## config.mk

```make
export PLATFORM = asap7
export DESIGN_NAME = lcd_bus_driver
export DESIGN_NICKNAME = d
export VERILOG_FILES = /design/src/rtl/lcd_bus_driver_pkg.sv /design/src/rtl/lcd_bus_driver_fifo.sv /design/src/rtl/lcd_bus_driver.sv
export SDC_FILE = /design/constraint.sdc
export NUM_CORES = 1
export LEC_CHECK = 0
export BUFFER_PORTS_ARGS = -buffer_cell BUFx2_ASAP7_75t_R
export CAP_MARGIN = 30
export CELL_PAD_IN_SITES_DETAIL_PLACEMENT = 0
export CELL_PAD_IN_SITES_GLOBAL_PLACEMENT = 1
export CORE_MARGIN = 1
export CORE_UTILIZATION = 48
export CORNER = BC
export DETAILED_ROUTE_END_ITERATION = 6
export PLACE_DENSITY = 0.78
export SLEW_MARGIN = 30
export SYNTH_ARGS = -nofsm -noshare
export SYNTH_HDL_FRONTEND = slang
export SYNTH_SLANG_ARGS = --single-unit
```

## constraint.sdc

```tcl
# times in ps, capacitances in fF
create_clock -name clk_20m -period 270 [get_ports clk_20m]
set_input_delay 54 -clock clk_20m [delete_from_list [all_inputs] [get_ports clk_20m]]
set_output_delay 54 -clock clk_20m [all_outputs]
set_load 5 [all_outputs]
```

## src/rtl/lcd_bus_driver_pkg.sv

```systemverilog
// Shared types and constants for the HD44780 bus driver: FSM states, request word,
// init ROM contents and default panel timing (cycles of clk_20m).
package lcd_bus_driver_pkg;

    typedef enum logic [2:0] {
        S_PWR_WAIT = 3'd0,
        S_INIT_LD  = 3'd1,
        S_IDLE     = 3'd2,
        S_SETUP    = 3'd3,
        S_EPULSE   = 3'd4,
        S_HOLD     = 3'd5,
        S_EXEC     = 3'd6
    } lcd_state_e;

    typedef struct packed {
        logic       rs;
        logic [7:0] code;
    } lcd_req_t;

    localparam int INIT_LEN = 6;

    localparam logic [7:0] CMD_CLEAR    = 8'h01;
    localparam logic [7:0] CMD_HOME     = 8'h02;
    localparam logic [7:0] CMD_HOME_ALT = 8'h03;

    localparam int DEF_T_PWR  = 300000;
    localparam int DEF_T_AS   = 1;
    localparam int DEF_T_PW   = 6;
    localparam int DEF_T_H    = 1;
    localparam int DEF_T_EXEC = 800;
    localparam int DEF_T_CLR  = 32000;
    localparam int DEF_FDEPTH = 4;

    // 8-bit, 2-line, display on, entry increment, then clear.
    function automatic logic [7:0] init_rom(input logic [2:0] idx);
        case (idx)
            3'd0, 3'd1, 3'd2: init_rom = 8'h38;
            3'd3:             init_rom = 8'h0C;
            3'd4:             init_rom = 8'h06;
            3'd5:             init_rom = CMD_CLEAR;
            default:          init_rom = 8'h00;
        endcase
    endfunction

    function automatic logic is_long_cmd(input lcd_req_t req);
        is_long_cmd = !req.rs &&
                      (req.code == CMD_CLEAR || req.code == CMD_HOME || req.code == CMD_HOME_ALT);
    endfunction

endpackage

```

## src/rtl/lcd_bus_driver_fifo.sv

```systemverilog
// Small request FIFO of {rs, byte} words; a push while full is accepted only if a pop
// happens in the same cycle.
module lcd_bus_driver_fifo
    import lcd_bus_driver_pkg::*;
#(
    parameter int FDEPTH = DEF_FDEPTH
) (
    input  logic     clk_20m,
    input  logic     rst,
    input  logic     push,
    input  lcd_req_t din,
    input  logic     pop,
    output lcd_req_t dout,
    output logic     full,
    output logic     empty
);

    localparam int AW = $clog2(FDEPTH);

    lcd_req_t        mem [FDEPTH];
    logic [AW:0]     wr_ptr;
    logic [AW:0]     rd_ptr;
    logic            do_push;
    logic            do_pop;

    assign empty   = (wr_ptr == rd_ptr);
    assign full    = (wr_ptr[AW] != rd_ptr[AW]) && (wr_ptr[AW-1:0] == rd_ptr[AW-1:0]);
    assign do_pop  = pop && !empty;
    assign do_push = push && (!full || do_pop);
    assign dout    = mem[rd_ptr[AW-1:0]];

    always_ff @(posedge clk_20m) begin
        if (rst) begin
            wr_ptr <= '0;
            rd_ptr <= '0;
        end else begin
            if (do_push) wr_ptr <= wr_ptr + 1'b1;
            if (do_pop)  rd_ptr <= rd_ptr + 1'b1;
        end
    end

    always_ff @(posedge clk_20m) begin
        if (do_push) mem[wr_ptr[AW-1:0]] <= din;
    end

endmodule

```

## src/rtl/lcd_bus_driver.sv

```systemverilog
// HD44780 8-bit write-only bus driver: power-on init, clk2-strobed request capture into a
// FIFO, and E-pulse / execution-time sequencing so upstream logic never waits on the panel.
module lcd_bus_driver
    import lcd_bus_driver_pkg::*;
#(
    parameter int T_PWR  = DEF_T_PWR,
    parameter int T_AS   = DEF_T_AS,
    parameter int T_PW   = DEF_T_PW,
    parameter int T_H    = DEF_T_H,
    parameter int T_EXEC = DEF_T_EXEC,
    parameter int T_CLR  = DEF_T_CLR,
    parameter int FDEPTH = DEF_FDEPTH
) (
    input  logic       clk_20m,
    input  logic       rst,
    input  logic       clk2,
    input  logic       wr,
    input  logic       dr,
    input  logic [7:0] dbi,
    input  logic [7:0] direc,
    output logic       lcd_rs,
    output logic       lcd_rw,
    output logic       lcd_e,
    output logic [7:0] lcd_db,
    output logic       ready,
    output logic       busy,
    output logic       ovf
);

    localparam int CNT_W = $clog2(T_PWR + 1);

    // A state lasting N cycles is entered with N-1 and left when the counter reads 0.
    localparam logic [CNT_W-1:0] PWR_LD  = CNT_W'(T_PWR - 1);
    localparam logic [CNT_W-1:0] AS_LD   = CNT_W'(T_AS - 1);
    localparam logic [CNT_W-1:0] PW_LD   = CNT_W'(T_PW - 1);
    localparam logic [CNT_W-1:0] H_LD    = CNT_W'(T_H - 1);
    localparam logic [CNT_W-1:0] EXEC_LD = CNT_W'(T_EXEC - 1);
    localparam logic [CNT_W-1:0] CLR_LD  = CNT_W'(T_CLR - 1);
    localparam logic [2:0]       IDX_LAST = 3'(INIT_LEN - 1);

    lcd_state_e       state, state_nx;
    logic [CNT_W-1:0] cnt, cnt_nx;
    logic [2:0]       idx, idx_nx;
    logic             ready_nx;
    lcd_req_t         cur_req;
    logic             ld_en;
    lcd_req_t         ld_req;

    logic             clk2_s1, clk2_s2, clk2_s3;
    logic             cap_stb;
    logic             push;
    lcd_req_t         push_req;
    logic             pop;
    lcd_req_t         fifo_dout;
    logic             fifo_full;
    logic             fifo_empty;

    always_ff @(posedge clk_20m) begin
        if (rst) begin
            clk2_s1 <= 1'b0;
            clk2_s2 <= 1'b0;
            clk2_s3 <= 1'b0;
            cap_stb <= 1'b0;
        end else begin
            clk2_s1 <= clk2;
            clk2_s2 <= clk2_s1;
            clk2_s3 <= clk2_s2;
            cap_stb <= clk2_s2 && !clk2_s3;
        end
    end

    // Command request takes priority when both levels are asserted.
    assign push     = cap_stb && (dr || wr);
    assign push_req = dr ? lcd_req_t'{rs: 1'b0, code: direc} : lcd_req_t'{rs: 1'b1, code: dbi};

    lcd_bus_driver_fifo #(
        .FDEPTH (FDEPTH)
    ) u_fifo (
        .clk_20m (clk_20m),
        .rst     (rst),
        .push    (push),
        .din     (push_req),
        .pop     (pop),
        .dout    (fifo_dout),
        .full    (fifo_full),
        .empty   (fifo_empty)
    );

    always_comb begin
        state_nx = state;
        cnt_nx   = (cnt != '0) ? cnt - CNT_W'(1) : cnt;
        idx_nx   = idx;
        ready_nx = ready;
        ld_en    = 1'b0;
        ld_req   = '0;
        pop      = 1'b0;
        case (state)
            S_PWR_WAIT: begin
                if (cnt == '0) state_nx = S_INIT_LD;
            end
            S_INIT_LD: begin
                ld_en    = 1'b1;
                ld_req   = lcd_req_t'{rs: 1'b0, code: init_rom(idx)};
                state_nx = S_SETUP;
                cnt_nx   = AS_LD;
            end
            S_IDLE: begin
                if (!fifo_empty) begin
                    pop      = 1'b1;
                    ld_en    = 1'b1;
                    ld_req   = fifo_dout;
                    state_nx = S_SETUP;
                    cnt_nx   = AS_LD;
                end
            end
            S_SETUP: begin
                if (cnt == '0) begin
                    state_nx = S_EPULSE;
                    cnt_nx   = PW_LD;
                end
            end
            S_EPULSE: begin
                if (cnt == '0) begin
                    state_nx = S_HOLD;
                    cnt_nx   = H_LD;
                end
            end
            S_HOLD: begin
                if (cnt == '0) begin
                    state_nx = S_EXEC;
                    cnt_nx   = is_long_cmd(cur_req) ? CLR_LD : EXEC_LD;
                end
            end
            S_EXEC: begin
                if (cnt == '0) begin
                    if (ready) begin
                        state_nx = S_IDLE;
                    end else if (idx == IDX_LAST) begin
                        ready_nx = 1'b1;
                        state_nx = S_IDLE;
                    end else begin
                        idx_nx   = idx + 3'd1;
                        state_nx = S_INIT_LD;
                    end
                end
            end
            default: state_nx = S_PWR_WAIT;
        endcase
    end

    always_ff @(posedge clk_20m) begin
        if (rst) begin
            state   <= S_PWR_WAIT;
            cnt     <= PWR_LD;
            idx     <= '0;
            ready   <= 1'b0;
            cur_req <= '0;
            lcd_e   <= 1'b0;
            ovf     <= 1'b0;
        end else begin
            state <= state_nx;
            cnt   <= cnt_nx;
            idx   <= idx_nx;
            ready <= ready_nx;
            lcd_e <= (state_nx == S_EPULSE);
            if (ld_en) cur_req <= ld_req;
            if (push && fifo_full && !pop) ovf <= 1'b1;
        end
    end

    assign lcd_rs = cur_req.rs;
    assign lcd_db = cur_req.code;
    assign lcd_rw = 1'b0;
    assign busy   = (state != S_IDLE) || !fifo_empty;

endmodule

```

==> impl_results.html, run 1 <==
<table>
<tr><th>Metric</th><th>Value</th></tr>
<tr><th colspan="2">GRT</th></tr>
<tr><td>Largest net degree at the start of global routing</td><td>37</td></tr>
<tr><td>Number of global-route vias before repair</td><td>about 3900</td></tr>
<tr><td>First-pass GRT wire length</td><td>1820 um</td></tr>
<tr><td>Total overflow reported by the global router</td><td>0</td></tr>
<tr><td>Overall track demand over capacity in global routing</td><td>0.0779</td></tr>
<tr><th colspan="2">STA</th></tr>
<tr><td>Shortest period the worst path allows</td><td>242 ps</td></tr>
<tr><td>Final Cycle Share</td><td>0.895</td></tr>
<tr><td>Worst clock skew on the final layout</td><td>between 3 and 4 ps</td></tr>
<tr><td>Final Max Slew Viols</td><td>0</td></tr>
<tr><td>Summed negative setup slack over all endpoints</td><td>0 ps</td></tr>
<tr><td>Slew headroom</td><td>0.706</td></tr>
<tr><td>Final Hold Fails</td><td>0</td></tr>
<tr><td>Unrepaired setup endpoints after global routing</td><td>no</td></tr>
<tr><td>Final worst hold slack</td><td>16.9 ps</td></tr>
<tr><td>Transition time at the pin with the least slew margin</td><td>94.0 ps</td></tr>
<tr><td>Max Fclk</td><td>4140 MHz</td></tr>
<tr><td>Number of setup violations in the final report</td><td>0</td></tr>
<tr><th colspan="2">Logic synthesis</th></tr>
<tr><td>Most instantiated flip-flop cell in the synthesis netlist</td><td>DFFHQNx1_ASAP7_75t_R</td></tr>
<tr><td>Share of Yosys cell area claimed by the top area cell type</td><td>0.388</td></tr>
<tr><td>Count leader, synth</td><td>DFFHQNx1_ASAP7_75t_R</td></tr>
<tr><td>Leading cell types by total area after synthesis</td><td>DFFHQNx1_ASAP7_75t_R 39%, AOI21x1_ASAP7_75t_R 7.7%, AND3x1_ASAP7_75t_R 7.5%</td></tr>
<tr><td>Commonest cells in the netlist</td><td>85 x DFFHQNx1_ASAP7_75t_R, 58 x INVx1_ASAP7_75t_R, 55 x AND3x1_ASAP7_75t_R</td></tr>
<tr><td>Seq cells post-synth</td><td>85</td></tr>
<tr><td>Sequential element share of the synthesized area</td><td>0.388</td></tr>
<tr><td>Syn Nets</td><td>approximately 520</td></tr>
<tr><td>Area leader, netlist</td><td>DFFHQNx1_ASAP7_75t_R</td></tr>
<tr><td>Number of distinct standard cells referenced by the synthesized netlist</td><td>38</td></tr>
<tr><td>Proportion of register bits with asynchronous set or reset after synthesis</td><td>0</td></tr>
<tr><td>Post-synthesis instance total</td><td>496</td></tr>
<tr><td>Synthesized area divided by synthesized cell count</td><td>about 0.13 sq um</td></tr>
<tr><td>Cell area after synthesis</td><td>63.9 sq um</td></tr>
<tr><td>Total of warnings raised by yosys</td><td>1</td></tr>
<tr><th colspan="2">Placed design</th></tr>
<tr><td>Cell area reported after detailed placement</td><td>67.2 sq um</td></tr>
<tr><td>HPWL reported at the end of detailed placement</td><td>803 um</td></tr>
<tr><td>GPL Wtd Cong</td><td>between 0.5 and 0.6</td></tr>
<tr><td>Total of buffers placed on input and output ports</td><td>33</td></tr>
<tr><th colspan="2">Setup path</th></tr>
<tr><td>Crit. End Element</td><td>primary output</td></tr>
<tr><td>Critical path, cell by cell</td><td>XNOR2x2, AND3x1, NAND2x1, BUFx2</td></tr>
<tr><td>Biggest cell delay along the critical path</td><td>approximately 49 ps</td></tr>
<tr><td>Crit path kind</td><td>reg2out</td></tr>
<tr><td>Worst EP required</td><td>roughly 220 ps</td></tr>
<tr><td>Critical Path AT</td><td>188 ps</td></tr>
<tr><td>Cell with the largest stage delay on the worst path</td><td>DFFHQNx1_ASAP7_75t_R</td></tr>
<tr><td>Critical Path Start Type</td><td>flip-flop</td></tr>
<tr><td>Largest fanout of any net on the critical path</td><td>5</td></tr>
<tr><th colspan="2">Die</th></tr>
<tr><td>Row Count</td><td>42</td></tr>
<tr><td>Initial core utilization</td><td>0.490</td></tr>
<tr><td>Top-level I/O count</td><td>35</td></tr>
<tr><td>Die Footprint</td><td>183 sq um</td></tr>
<tr><td>Width of the die</td><td>13.5 um</td></tr>
<tr><td>Std-Cell Core Area</td><td>about 130 sq um</td></tr>
<tr><td>Die height</td><td>13.5 um</td></tr>
<tr><th colspan="2">Routing</th></tr>
<tr><td>Wire length on M4</td><td>85 um</td></tr>
<tr><td>Drt total wl</td><td>~1100 um</td></tr>
<tr><td>Via Count</td><td>4263</td></tr>
<tr><td>DRT Pass-1 Iters</td><td>4</td></tr>
<tr><td>Via count normalized by instance count</td><td>7.01</td></tr>
<tr><td>Iteration-0 DRC count of the detailed router</td><td>between 60 and 70</td></tr>
<tr><td>Detail-routed net length per standard cell</td><td>about 1.8 um</td></tr>
<tr><td>Count of unresolved DRC violations after routing</td><td>0</td></tr>
<tr><td>M2 WL</td><td>486 um</td></tr>
<tr><td>Number of nets with antenna violations after routing</td><td>0</td></tr>
<tr><td>Routed M3 length</td><td>507 um</td></tr>
<tr><th colspan="2">Clock tree</th></tr>
<tr><td>Gates resized, CTS repair</td><td>0</td></tr>
<tr><td># Post-CTS Setup Buffers</td><td>0</td></tr>
<tr><td>Deepest clock path buffer count</td><td>2</td></tr>
<tr><td>Sink Count</td><td>85</td></tr>
<tr><td>CTS tree</td><td>built</td></tr>
<tr><td># H-tree levels</td><td>3</td></tr>
<tr><td>Root buffer cell</td><td>BUFx4_ASAP7_75t_R</td></tr>
<tr><td>Worst skew pair latency</td><td>roughly 48 ps</td></tr>
<tr><td>Clock transition time at the flip-flop clock pins of the worst setup and hold paths</td><td>between 15 and 20 ps</td></tr>
<tr><td>Inserted Clock Buffers</td><td>9</td></tr>
<tr><td># hold bufs at CTS</td><td>0</td></tr>
<tr><th colspan="2">Finish</th></tr>
<tr><td>Multi-input gate area in the final layout</td><td>34.1 sq um</td></tr>
<tr><td>Fraction of final layout cells sized beyond drive strength 1</td><td>0.305</td></tr>
<tr><td>Footprint of the flip-flops and latches</td><td>between 20 and 25 sq um</td></tr>
<tr><td>Antenna diode count</td><td>0</td></tr>
<tr><td>Post-layout instance area</td><td>68.6 sq um</td></tr>
<tr><td>Relative area change from synthesis to final layout</td><td>7.39%</td></tr>
<tr><td>Total of fill cells in the finished design</td><td>between 700 and 800</td></tr>
<tr><td>Number of nets in the finished design</td><td>between 500 and 600</td></tr>
<tr><th colspan="2">Power and ir drop</th></tr>
<tr><td>Peak ir drop on the vdd network</td><td>3.42 mV</td></tr>
<tr><td>Power consumption</td><td>870 uW</td></tr>
<tr><td>Power density relative to cell area</td><td>12700 mW/mm^2</td></tr>
<tr><td>Static leakage power</td><td>0.0454 uW</td></tr>
<tr><th colspan="2">Run status</th></tr>
<tr><td>Status</td><td>finished, final reports clean</td></tr>
<tr><th colspan="2">Worst hold path</th></tr>
<tr><td>Worst hold path type</td><td>in2reg</td></tr>
<tr><th colspan="2">Job</th></tr>
<tr><td>Number of maximum-capacitance constraint violations</td><td>0</td></tr>
</table>
[cell usage in the layout, fill, tap and decap left out, drive strengths merged, types with 8 or more instances in the layout]
| cell | count |
|---|---|
| INV | 60 |
| OA211 | 17 |
| NOR2 | 23 |
| AND4 | 11 |
| XNOR2 | 17 |
| AO21 | 36 |
| DFFHQN | 85 |
| AND2 | 15 |
| NAND2 | 33 |
| OA21 | 26 |
| OR2 | 8 |
| AND3 | 55 |
| AOI21 | 42 |
| BUF | 56 |
[cell type report]
type                       instances  share of cell area
clock inverter                     1             0.00106
inverter                          59              0.0378
tap                               84              0.0357
timing repair buffer              42              0.0465
sequential                        85               0.361
multi-input combinational        322               0.497
clock buffer                      14              0.0200
tie                                1            0.000637
[routing by layer]
metal,vias to the layer above,part of all wire,track usage
M7,-,0,0
M6,0,0,0
M5,0,0.030,0.0279
M4,30,0.076,0.0203
M3,177,0.46,0.142
M2,2326,0.44,0.193
M1,1730,-,-
[cell families (layout without fill, tap and decap cells)]
kind of cell / Yosys count / in the layout / synth area share
AND/OR/NAND/NOR: 163 / 163 / 0.239
buffers and inverters: 88 / 116 / 0.0776
AO/OA/AOI/OAI: 138 / 138 / 0.242
flip-flops: 85 / 85 / 0.388
XOR/XNOR: 21 / 21 / 0.0527
other: 1 / 1 / 0.000685
[path summary, 6_finish.rpt]
check,start,endpoint,slack (ps),cells past startpoint
worst max-delay path,u_fifo.wr_ptr[0]$_SDFFE_PP0P_,busy,28,4
worst min-delay path,clk2,clk2_s1$_SDFF_PP0_,17,2
worst max register to register,cnt[0]$_SDFF_PP1_,cnt[17]$_SDFF_PP0_,51,5
worst min register to register,clk2_s1$_SDFF_PP0_,clk2_s2$_SDFF_PP0_,33,1
[power breakdown]
| part | leakage [uW] | total (uW) | internal [uW] | switching (uW) |
|---|---|---|---|---|
| logic | 0.0321 | 81.4 | 43.7 | 37.7 |
| registers | 0.0123 | 520 | 503 | 17.2 |
| clock network | 0.00104 | 269 | 114 | 155 |
[critical path, delay by kind of cell (launching register included)]
kind	cells	cell delay, ps
simple gates	2	38
xor+xnor	1	31
flops	1	49
buf+inv	1	21
[flip-flops by register name (all words and copies together) (netlist names), named ones only]
register       count
lcd_rs             1
u_fifo.mem        36
cnt               19
state              3
clk2_s2            1
u_fifo.rd_ptr      3
ready              1
lcd_e              1
clk2_s3            1
clk2_s1            1
u_fifo.wr_ptr      3
ovf                1
lcd_db             8
idx                3
cap_stb            1
[per-stage QoR]
step	setup WS (ps)	util	instances
floorplan	74.0	-	496
global placement	49.6	0.515	593
detailed placement	47.3	0.515	593
CTS	26.8	0.526	608
global route	19.7	0.526	608
finish	28.4	0.526	608
Power figures use the tool's default switching activity.
==> run 2: changes to the inputs <==
CTS_BUF_LIST = BUFx8_ASAP7_75t_R BUFx16f_ASAP7_75t_R   (was not set)
==> run 2 against run 1 <==
Effect of this change: hold slack better by 7.2 ps; first-iteration DRC count is 25% higher; routed wire length hardly changed; non-clock buffer count stayed put; global-route usage hardly changed; combinational power hardly changed; highest routed layer unchanged.
==> impl_results.html, run 2 (synthesis results as in run 1) <==
<table>
<tr><th>Metric</th><th>Value</th></tr>
<tr><th colspan="2">Run status</th></tr>
<tr><td>Status</td><td>finished, final reports clean</td></tr>
<tr><th colspan="2">STA</th></tr>
<tr><td>Summed negative setup slack over all endpoints</td><td>0 ps (unchanged)</td></tr>
<tr><td>Transition time at the pin with the least slew margin</td><td>94.2 ps (+0.218 ps)</td></tr>
<tr><td>Final worst hold slack</td><td>24.2 ps (+7.25 ps)</td></tr>
<tr><td>Max Fclk</td><td>4270 MHz (+3.2%)</td></tr>
<tr><td>Smallest setup slack after layout</td><td>35.8 ps (+7.38 ps)</td></tr>
<tr><td>Unrepaired setup endpoints after global routing</td><td>no</td></tr>
<tr><td>Final Cycle Share</td><td>0.867 (-0.0273)</td></tr>
<tr><td>Worst clock skew on the final layout</td><td>3.19 ps (-0.499 ps)</td></tr>
<tr><td>Slew headroom</td><td>0.706 (about the same)</td></tr>
<tr><td>Shortest period the worst path allows</td><td>234 ps (-7.38 ps)</td></tr>
<tr><td>Number of setup violations in the final report</td><td>0 (unchanged)</td></tr>
<tr><td>Final Max Slew Viols</td><td>0 (unchanged)</td></tr>
<tr><td>Final Hold Fails</td><td>0 (unchanged)</td></tr>
<tr><th colspan="2">Routing</th></tr>
<tr><td>Via Count</td><td>4272 (+0.21%)</td></tr>
<tr><td>Drt total wl</td><td>1110 um (about the same)</td></tr>
<tr><td>Via count normalized by instance count</td><td>7.03 (+0.21%)</td></tr>
<tr><td>Wire length on M4</td><td>82 um (-3.5%)</td></tr>
<tr><td>Detail-routed net length per standard cell</td><td>1.83 um (about the same)</td></tr>
<tr><td>Routed M3 length</td><td>508 um (+0.20%)</td></tr>
<tr><td>DRT Pass-1 Iters</td><td>4 (unchanged)</td></tr>
<tr><td>Count of unresolved DRC violations after routing</td><td>0 (unchanged)</td></tr>
<tr><td>Number of nets with antenna violations after routing</td><td>0 (unchanged)</td></tr>
<tr><td>M2 WL</td><td>485 um (-0.21%)</td></tr>
<tr><td>Iteration-0 DRC count of the detailed router</td><td>84 (+25%)</td></tr>
<tr><th colspan="2">Setup path</th></tr>
<tr><td>Internal reg-to-reg setup slack</td><td>50 ps (about the same)</td></tr>
<tr><td>Number of buffer and inverter stages on the critical path</td><td>1 (unchanged)</td></tr>
<tr><td>Crit path kind</td><td>reg2out</td></tr>
<tr><td>Worst EP required</td><td>216 ps (about the same)</td></tr>
<tr><td>Worst reg-to-reg path cell count</td><td>5 (unchanged)</td></tr>
<tr><td>Endpoint of the most critical setup path</td><td>busy</td></tr>
<tr><td>Cell with the largest stage delay on the worst path</td><td>DFFHQNx1_ASAP7_75t_R</td></tr>
<tr><td>Critical register-to-register path startpoint</td><td>cnt[0]$_SDFF_PP1_</td></tr>
<tr><td>Crit. End Element</td><td>primary output</td></tr>
<tr><td>Critical Path Start Type</td><td>flip-flop</td></tr>
<tr><td>Critical path, cell by cell</td><td>XNOR2x2, AND3x1, NAND2x1, BUFx2</td></tr>
<tr><td>Critical Path AT</td><td>180 ps (-7 ps)</td></tr>
<tr><td>Dominant delay contributor by cell family on the critical path</td><td>flip-flops</td></tr>
<tr><td>Worst setup path startpoint</td><td>u_fifo.wr_ptr[0]$_SDFFE_PP0P_</td></tr>
<tr><td>RR Endpoint</td><td>cnt[17]$_SDFF_PP0_</td></tr>
<tr><td>Cell depth of the worst setup path</td><td>4 (unchanged)</td></tr>
<tr><td>Largest fanout of any net on the critical path</td><td>5 (unchanged)</td></tr>
<tr><td>Biggest cell delay along the critical path</td><td>48 ps (about the same)</td></tr>
<tr><th colspan="2">GRT</th></tr>
<tr><td>Total overflow reported by the global router</td><td>0 (unchanged)</td></tr>
<tr><td>Overall track demand over capacity in global routing</td><td>0.0783 (+0.000428)</td></tr>
<tr><td>First-pass GRT wire length</td><td>1820 um (+0.22%)</td></tr>
<tr><td>Number of global-route vias before repair</td><td>3940 (+0.69%)</td></tr>
<tr><td>Largest net degree at the start of global routing</td><td>37 (unchanged)</td></tr>
<tr><th colspan="2">Clock tree</th></tr>
<tr><td># H-tree levels</td><td>3 (unchanged)</td></tr>
<tr><td>Worst skew pair latency</td><td>42 ps (-6 ps)</td></tr>
<tr><td>Inserted Clock Buffers</td><td>9 (unchanged)</td></tr>
<tr><td>Deepest clock path buffer count</td><td>2 (unchanged)</td></tr>
<tr><td>CTS tree</td><td>built</td></tr>
<tr><td>Sink Count</td><td>85 (unchanged)</td></tr>
<tr><td>Root buffer cell</td><td>BUFx8_ASAP7_75t_R</td></tr>
<tr><td>Clock transition time at the flip-flop clock pins of the worst setup and hold paths</td><td>12 ps (-5 ps)</td></tr>
<tr><td># hold bufs at CTS</td><td>0 (unchanged)</td></tr>
<tr><td># Post-CTS Setup Buffers</td><td>0 (unchanged)</td></tr>
<tr><td>Gates resized, CTS repair</td><td>0 (unchanged)</td></tr>
<tr><th colspan="2">Placed design</th></tr>
<tr><td>Pre-CTS worst setup slack</td><td>47.3 ps (unchanged)</td></tr>
<tr><td>GPL Wtd Cong</td><td>0.518 (unchanged)</td></tr>
<tr><td>HPWL reported at the end of detailed placement</td><td>803 um (unchanged)</td></tr>
<tr><td>Cell Count Post-Placement</td><td>593 (unchanged)</td></tr>
<tr><td>Total of buffers placed on input and output ports</td><td>33 (unchanged)</td></tr>
<tr><th colspan="2">Die</th></tr>
<tr><td>Std-Cell Core Area</td><td>130 sq um (unchanged)</td></tr>
<tr><td>Initial core utilization</td><td>0.490 (unchanged)</td></tr>
<tr><td>Top-level I/O count</td><td>35 (unchanged)</td></tr>
<tr><td>Die Footprint</td><td>183 sq um (unchanged)</td></tr>
<tr><td>Die height</td><td>13.5 um (unchanged)</td></tr>
<tr><td>Row Count</td><td>42 (unchanged)</td></tr>
<tr><td>Width of the die</td><td>13.5 um (unchanged)</td></tr>
<tr><th colspan="2">Finish</th></tr>
<tr><td>Relative area change from synthesis to final layout</td><td>8.47%</td></tr>
<tr><td>Fraction of final layout cells sized beyond drive strength 1</td><td>0.300 (-0.00573)</td></tr>
<tr><td>Post-route core utilization</td><td>0.531 (+0.00525)</td></tr>
<tr><td>Flip-flop count of the largest register, all copies and words added</td><td>36 (unchanged)</td></tr>
<tr><td>Antenna diode count</td><td>0 (unchanged)</td></tr>
<tr><td>Number of nets in the finished design</td><td>541 (unchanged)</td></tr>
<tr><td>Total of fill cells in the finished design</td><td>688 (-1.9%)</td></tr>
<tr><td>Filler-free cell count of the finished design</td><td>608 (unchanged)</td></tr>
<tr><td>Most common library cell in the layout ignoring fill and taps</td><td>DFFHQNx1_ASAP7_75t_R</td></tr>
<tr><td>Leading cell types in the layout, fill and taps excluded</td><td>85 x DFFHQNx1_ASAP7_75t_R, 61 x INVx1_ASAP7_75t_R, 55 x AND3x1_ASAP7_75t_R</td></tr>
<tr><th colspan="2">Power and ir drop</th></tr>
<tr><td>Power density relative to cell area</td><td>13800 mW/mm^2 (+8.5%)</td></tr>
<tr><td>Peak ir drop on the vdd network</td><td>3.92 mV (+15%)</td></tr>
<tr><td>Static leakage power</td><td>0.0462 uW (+1.6%)</td></tr>
<tr><th colspan="2">Worst hold path</th></tr>
<tr><td>Launch point of the worst hold path</td><td>clk2</td></tr>
<tr><td>Worst hold path type</td><td>in2reg</td></tr>
<tr><th colspan="2">Job</th></tr>
<tr><td>Number of maximum-capacitance constraint violations</td><td>0 (unchanged)</td></tr>
</table>
-- run 2: cell count changes in the layout (fill, tap and decap cells not counted) --
cell | previous run | this run
INVx1_ASAP7_75t_R | 58 | 61
BUFx2_ASAP7_75t_R | 36 | 33
BUFx4f_ASAP7_75t_R | 2 | 0
BUFx4_ASAP7_75t_R | 9 | 0
BUFx8_ASAP7_75t_R | 0 | 11
-- run 2: report_power, final --
part	switching (uW)	total (uW)	internal [uW]	leakage, uW
Sequential	17.2	523	506	0.0123
Clock	161	349	188	0.00177
Combinational	37.7	81.4	43.7	0.0321
Total	216	954	738	0.0462
-- run 2: cell type report --
type / count / area [sq um] / share of cell area
tie cells: 1 / 0.0437 / 0.000631
clock inverters: 4 / 0.204 / 0.00295
inverters: 59 / 2.60 / 0.0375
multi-input cells: 322 / 34.1 / 0.492
flip-flops and latches: 85 / 24.8 / 0.358
well taps: 84 / 2.45 / 0.0353
repair buffers: 42 / 3.19 / 0.0461
clock buffers: 11 / 1.92 / 0.0278
-- run 2: worst min-delay path by stage --
| stage | endpoint | slack [ps] | depth (start not counted) |
|---|---|---|---|
| 6_report | clk2_s1$_SDFF_PP0_ | 24 | 2 |
| 4_1_cts | clk2_s1$_SDFF_PP0_ | 23 | 2 |
| 2_1_floorplan | clk2_s2$_SDFF_PP0_ | 33 | 1 |
| 5_1_grt | clk2_s1$_SDFF_PP0_ | 22 | 2 |
| 3_3_place_gp | clk2_s2$_SDFF_PP0_ | 33 | 1 |
| 3_5_place_dp | clk2_s2$_SDFF_PP0_ | 33 | 1 |
-- run 2: stage by stage --
step / total power [uW] / cell area (sq um)
finish: 954 / 69.3
global route: 978 / 69.3
CTS: 960 / 69.3
detailed placement: 621 / 67.2
global placement: 620 / 67.2
floorplan: 605 / 63.9
-- run 2: layer usage --
layer,GRT usage,vias up,part of all wire
M7,0,-,0
M6,0,0,0
M5,0.0300,0,0.032
M4,0.0203,33,0.074
M3,0.143,178,0.46
M2,0.193,2331,0.44
M1,-,1730,-
